<file path="src/rtl/icache_refill_ctrl.sv">
// rtl/icache_refill_ctrl.sv - instruction cache miss refill controller (burst collect, block install)
// Optional macro ICACHE_CWF_EN: critical-word-first refill with early-restart forwarding.
module icache_refill_ctrl #(
    parameter int PC_SIZE    = 32,
    parameter int MEM_WORD   = 32,
    parameter int BLOCK_SIZE = 512
) (
    input  logic                  clk,
    input  logic                  nrst,
    input  logic [PC_SIZE-1:0]    pc,
    input  logic                  hit,
    input  logic                  flush,
    output logic                  mem_req,
    output logic [PC_SIZE-1:0]    mem_addr,
    input  logic [MEM_WORD-1:0]   mem_word,
    input  logic                  word_ready,
    output logic                  we_cache,
    output logic [BLOCK_SIZE-1:0] block_out,
    output logic                  fwd_valid,
    output logic [MEM_WORD-1:0]   fwd_word,
    output logic                  stall
);

    localparam int WORDS     = BLOCK_SIZE / MEM_WORD;
    localparam int IDX_W     = $clog2(WORDS);
    localparam int CNT_W     = IDX_W + 1;
    localparam int OFF_BITS  = $clog2(BLOCK_SIZE / 8);
    localparam int WOFF_BITS = $clog2(MEM_WORD / 8);
    localparam logic [PC_SIZE-1:0] ONE = {{(PC_SIZE-1){1'b0}}, 1'b1};
`ifdef ICACHE_CWF_EN
    localparam logic [PC_SIZE-1:0] ALIGN_MASK = ~((ONE << WOFF_BITS) - ONE);
`else
    localparam logic [PC_SIZE-1:0] ALIGN_MASK = ~((ONE << OFF_BITS) - ONE);
`endif
    localparam logic [CNT_W-1:0] LAST_BEAT = CNT_W'(WORDS - 1);

    typedef enum logic [1:0] {
        S_IDLE,
        S_REFILL,
        S_INSTALL,
        S_SETTLE
    } state_t;

    state_t                state_q, state_d;
    logic [CNT_W-1:0]      cnt_q, cnt_d;
    logic                  cancel_q, cancel_d;
    logic [PC_SIZE-1:0]    addr_q, addr_d;
    logic [BLOCK_SIZE-1:0] block_q, block_d;
    logic [IDX_W-1:0]      slot;

`ifdef ICACHE_CWF_EN
    logic                  fwd_valid_q, fwd_valid_d;
    logic [MEM_WORD-1:0]   fwd_word_q, fwd_word_d;

    // Beats arrive starting at the requested word and wrap around the block.
    assign slot = addr_q[WOFF_BITS +: IDX_W] + cnt_q[IDX_W-1:0];
`else
    assign slot = cnt_q[IDX_W-1:0];
`endif

    always_ff @(posedge clk or negedge nrst) begin
        if (!nrst) begin
            state_q  <= S_IDLE;
            cnt_q    <= '0;
            cancel_q <= 1'b0;
            addr_q   <= '0;
            block_q  <= '0;
        end else begin
            state_q  <= state_d;
            cnt_q    <= cnt_d;
            cancel_q <= cancel_d;
            addr_q   <= addr_d;
            block_q  <= block_d;
        end
    end

`ifdef ICACHE_CWF_EN
    always_ff @(posedge clk or negedge nrst) begin
        if (!nrst) begin
            fwd_valid_q <= 1'b0;
            fwd_word_q  <= '0;
        end else begin
            fwd_valid_q <= fwd_valid_d;
            fwd_word_q  <= fwd_word_d;
        end
    end
`endif

    always_comb begin
        state_d  = state_q;
        cnt_d    = cnt_q;
        cancel_d = cancel_q;
        addr_d   = addr_q;
        block_d  = block_q;
`ifdef ICACHE_CWF_EN
        fwd_valid_d = 1'b0;
        fwd_word_d  = fwd_word_q;
`endif
        case (state_q)
            S_IDLE: begin
                cancel_d = 1'b0;
                if (!hit && !flush) begin
                    addr_d  = pc & ALIGN_MASK;
                    cnt_d   = '0;
                    state_d = S_REFILL;
                end
            end
            S_REFILL: begin
                if (flush) begin
                    cancel_d = 1'b1;
                end
                if (word_ready) begin
                    for (int s = 0; s < WORDS; s++) begin
                        if (slot == IDX_W'(s)) begin
                            block_d[BLOCK_SIZE-1-s*MEM_WORD -: MEM_WORD] = mem_word;
                        end
                    end
                    cnt_d = cnt_q + CNT_W'(1);
`ifdef ICACHE_CWF_EN
                    if (cnt_q == '0 && !cancel_q && !flush) begin
                        fwd_valid_d = 1'b1;
                        fwd_word_d  = mem_word;
                    end
`endif
                    if (cnt_q == LAST_BEAT) begin
                        state_d = S_INSTALL;
                    end
                end
            end
            S_INSTALL: begin
                if (flush) begin
                    cancel_d = 1'b1;
                end
                state_d = S_SETTLE;
            end
            S_SETTLE: begin
                cancel_d = 1'b0;
                state_d  = S_IDLE;
            end
            default: begin
                state_d = S_IDLE;
            end
        endcase
    end

    assign mem_req   = (state_q == S_REFILL);
    assign mem_addr  = addr_q;
    // A redirect arriving in the install cycle itself must still suppress the write.
    assign we_cache  = (state_q == S_INSTALL) && !cancel_q && !flush;
    assign block_out = block_q;
    assign stall     = (state_q != S_IDLE) || !hit;

`ifdef ICACHE_CWF_EN
    assign fwd_valid = fwd_valid_q;
    assign fwd_word  = fwd_word_q;
`else
    assign fwd_valid = 1'b0;
    assign fwd_word  = '0;
`endif

endmodule

</file>
<file path="config.mk">
export PLATFORM = ihp-sg13g2
export DESIGN_NAME = icache_refill_ctrl
export DESIGN_NICKNAME = d
export VERILOG_FILES = /design/src/rtl/icache_refill_ctrl.sv
export SDC_FILE = /design/constraint.sdc
export NUM_CORES = 1
export LEC_CHECK = 0
export BUFFER_PORTS_ARGS = -buffer_cell sg13g2_buf_2
export CAP_MARGIN = 25
export CORE_ASPECT_RATIO = 0.7
export CORE_MARGIN = 24
export CORE_UTILIZATION = 41
export DETAILED_ROUTE_END_ITERATION = 6
export PLACE_DENSITY_LB_ADDON = 0.25
export RECOVER_POWER = 25
export SLEW_MARGIN = 0
export SYNTH_ARGS = -nofsm -noshare
export SYNTH_HDL_FRONTEND = slang
export SYNTH_SLANG_ARGS = --single-unit
export TNS_END_PERCENT = 10
</file>
<file path="constraint.sdc">
create_clock -name clk -period 2.2 [get_ports clk]
set_input_delay 0.22 -clock clk [delete_from_list [all_inputs] [get_ports clk]]
set_output_delay 0.22 -clock clk [all_outputs]
set_load 0.01 [all_outputs]
</file>
**Word level (Yosys, flattened, before mapping)**

Cells that the tools add are included.

- Register bits: 546
- Input port bits: 69
- Output and inout bits: 580
- Word-level logic and storage cells: 85

- $add $sub $neg: 1
- Eq/ne operators: 23
- Mux-type cells: 9
- Reduce and logical (&&, ||, !) cells: 32

Operators with widths:

| cell | number |
|---|---|
| $reduce_and A3 Y1 | 18 |
| $eq A4 B4 Y1 const B | 8 |
| $eq A4 B3 Y1 const B | 4 |
| $mux W5 | 2 |
| $pmux W5 S2 | 1 |
| $eq A4 B2 Y1 const B | 2 |
| $pmux W2 S4 | 1 |
| $mux W2 | 3 |
| $ne A2 B1 Y1 const B | 3 |
| $add A5 B1 Y5 const B | 1 |
| $eq A5 B4 Y1 const B | 1 |
| $eq A2 B2 Y1 const B | 2 |
| $eq A4 B1 Y1 const B | 1 |
| $logic_not A4 Y1 | 1 |
| $reduce_bool A2 Y1 | 2 |
| $reduce_or A2 Y1 | 2 |
| $logic_and A1 B1 Y1 | 3 |
| $logic_not A1 Y1 | 3 |
| $eq A2 B1 Y1 const B | 1 |
| $logic_not A2 Y1 | 1 |
| $ne A2 B2 Y1 const B | 1 |
| $pmux W1 S2 | 1 |
| $reduce_and A2 Y1 | 1 |
| $logic_or A1 B1 Y1 | 1 |
| $mux W1 | 1 |

**Logic depth before layout (Yosys ltp)**

- Word-level depth: 4
- Depth in mapped cells: 7
- Mapped depth without buffers: 3

**Worst setup path after synthesis**

OpenSTA, ideal clock, no wires.

- Path kind: reg2reg
- Start point: register state_q[1]
- End point: register block_q[385] (netlist: block_out[385])
- Setup time: 0.122 ns
- Data arrival time: 1.169 ns
- Required time: 2.078 ns
- Path slack: 0.909 ns
- Cell stages (with the launch flop): 8
- Path buffers: 4
- Clock period less this slack: 1.291 ns
- Cells stage by stage: dfrbpq_1 > buf_8 > nand3b_1 > buf_4 > buf_8 > nor4_2 > buf_8 > mux2_1

- Word-level cells in the longest chain between the ends: 2

Ends and longest elaborated chain:

| element | RTL line | text |
|---|---|---|
| start, declared | 44 | `state_t state_q, state_d;` |
| start signal, assigned | 69 | `state_q <= state_d;` |
| $eq A2 B1 Y1 | 99 | `case (state_q)` |
| $reduce_and A3 Y1 (no source line) | - |  |
| end signal, assigned | 73 | `block_q <= block_d;` |
| end, declared | 48 | `logic [BLOCK_SIZE-1:0] block_q, block_d;` |

No other way between the ends.
A chain may end at the register's enable or synchronous reset.

**Final worst setup path**

- Start point: register state_q[0]
- End point: register block_q[502] (netlist: block_out[502])

Same word-level chain as after synthesis.

==> impl_metrics.toml <==
[outcome]
status = "complete, but fails checks"
failed_checks = "fanout limit"

[global_route]
grt_pass1_vias = 14500
grt_remaining_overflow = 0
antenna_found_initial = 0
track_usage_pct = 10.0
grt_pass1_wl_mm = 139
grt_max_degree = 17

[die]
start_util_pct = 41.7
dieArea_um2 = 127000
nWellTaps = 0
rows = 67
die_x_um = 416
die_h_um = 305
coreArea_um2 = 93100
io_pins = 649

[yosys]
ys_seq_area_share_pct = 68.9
synthDistinctLibCells = 25
synthTopCellsByCount = "dfrbpq_1, mux2_1, buf_1"
synth-xor-area-share_pct = 0
synth_most_common_cell = "dfrbpq_1"
syn_area_per_cell_um2 = 29.6
muxShareOfSynthArea_pct = 25.1
yosysTopAreaCell = "dfrbpq_1"
synth_comb_area_leader = "multiplexers"
synth_simple_gate_area_share_pct = 1.41
synthCells = 1312
synth_top_area_share_pct = 68.9
synth-main-ff-cell = "dfrbpq_1"
synth.area.top_cells = "dfrbpq_1, mux2_1, buf_1"
netlist_area_um2 = 38800
yosys_register_bits = 546
ys_warn_count = 1
synth_compound_area_share_pct = 0.248

[pwr]
seq_power_share_pct = 54.2
switching_share_pct = 22.3
peakVddDrop_v = 0.00866
power_mw = 39.0
combPwrFrac_pct = 21.3
p_switching_mw = 8.69
pwr-share-clk_pct = 24.5
p_per_area_nw_per_um2 = 791
p_leak_nw = 3160
p_int_mw = 30.3

[clock_tree]
insertion_delay_ps = 330
cts_resized = 0
htree_levels = 4
postCtsHoldBufs = 0
cts_buffer_depth = 3
clk_pin_slew_ps = 30
post_cts.repair.setup_buffers = 0
cts_tree = "done"
root_buffer = "buf_16"
cts_buffers = 86
clock-sinks = 546

[timing]
fin_crit_ps = 1710
slew_viol_final = 0
fmax_mhz = 584
worst_pin_slew_ps = 522
fin_crit_sh_pct = 77.9
fanout_violations = 1
hold_violations = 0
setup_ws_ps = 487
setup_violations = 0
clock_skew_ps = 9.58
tns_ps = 0
maxSlewHeadroom_pct = 79.2
rsz0062_at_grt = "false"

[critical_path]
critPathLaunch = "state_q[0]"
critPathKind = "flop to flop"
path_max_fanout = 8
rr_endpoint = "block_out[502]"
endpoint_kind = "flop"
path_cells = "nand3b_1 > buf_1 > nor4_2 > buf_2 > buf_1 > mux2_1"
cpMaxStageDelayCell = "nand3b_1"
reg2reg_depth = 6
r2r_start = "state_q[0]"
start_kind = "flop"
critPathRequiredTime_ps = 2400
reg2reg_slack_ps = 490
cp.buffers_inverters = 3
path_common_cell = "buf_1"
cpPeakStageDelay_ps = 290
worst_path_dominant_cell_family = "buffers and inverters"
cp_data_arrival_time_ps = 1910

[worst_hold_path]
holdPathEnd = "mem_addr[26]"
hp-class = "input port to flop"
hold_depth = 2
min_from = "pc[26]"

[drt]
vias = 13300
ant_nets = 0
vias_per_cell = 6.19
wl_mm = 101
avgRoutedWirePerCell_um = 47.0
drc = 0
top_layer = "Metal4"
dr.first_iter.drc_count = 645
drt_first_pass_iters = 4
metal3_length_mm = 42.2
wl_metal2_mm = 57.8
dr_wl_metal4_mm = 1.16

[placed_design]
gp_congestion = 0.556
io_buffers = 603
hpwl_mm = 79.9
placed_cell_area_um2 = 45200
dp_worst_setup_slack_ps = 433
placedCellCount = 2054

[final_layout]
drive_gt1_share_pct = 30.4
regArea_um2 = 26700
fillers = 4732
antenna_cells = 0
fin_nets = 2211
multi_input_area_um2 = 10400
area_growth_pct = 27.2
fin_area_um2 = 49400
stdcell_count = 2152

[run]
drv_cap = 0
-- worst max-delay path by stage --
stage                     end  depth (start not counted)  slack, ps
6_report       block_out[502]                          6        490
5_1_grt        block_out[457]                          5        330
4_1_cts        block_out[457]                          5        440
3_5_place_dp   block_out[457]                          6        430
3_3_place_gp   block_out[457]                          6        470
2_1_floorplan  block_out[385]                          7        910
-- routing by layer --
metal | vias to the layer above | GRT usage [%]
Metal2 | 6535 | 25.8
Metal1 | 6629 | -
Metal4 | 0 | 0.0724
Metal3 | 156 | 15.2
Metal5 | - | 0
-- metrics by stage --
stage	hold slack, ps	util, %
after floorplan	281	-
after global placement	301	48.5
after detailed placement	308	48.5
after global routing	41.1	53.0
after CTS	32.6	53.3
final	89.5	53.0
-- flip-flops by register name (all words and copies together), names as in the netlist --
name / flops
cancel_q: 1
mem_addr: 26
cnt_q: 5
state_q: 2
block_out: 512
-- power by group through the flow --
stage | Combinational [mW] | Sequential, mW | Clock (mW)
after global placement | 8.56 | 21.2 | 0
after floorplan | 3.19 | 21.5 | 0
after CTS | 8.65 | 21.2 | 9.60
after detailed placement | 8.63 | 21.3 | 0
final | 8.33 | 21.2 | 9.55
after global routing | 9.00 | 21.5 | 9.95
-- cells by family after synthesis --
kind of cell,after synthesis
compound gates,10
flops,546
buf+inv,173
mux,538
other cells,1
simple gates,44
-- cell usage in the layout, fill, tap and decap left out, types with 2 or more instances in the layout --
cell	synthesis	final
inv_1	3	3
nor2_1	4	4
dfrbpq_1	546	546
buf_16	0	98
nand2_1	4	4
buf_2	35	530
mux2_1	538	538
nand2b_1	6	6
nor4_2	8	8
buf_8	21	9
or3_1	2	2
o21ai_1	5	5
or2_1	2	2
a21oi_1	4	4
nand3_1	6	6
nor3_2	6	6
tielo	1	39
buf_4	1	3
buf_1	113	332
-- area by class of cell --
class                      instances  area share [%]
timing repair buffer             874            15.1
inverter                           3          0.0331
tie                               39           0.573
clock buffer                      98            9.00
sequential                       546            54.2
multi-input combinational        592            21.1
Power figures use the tool's default switching activity.
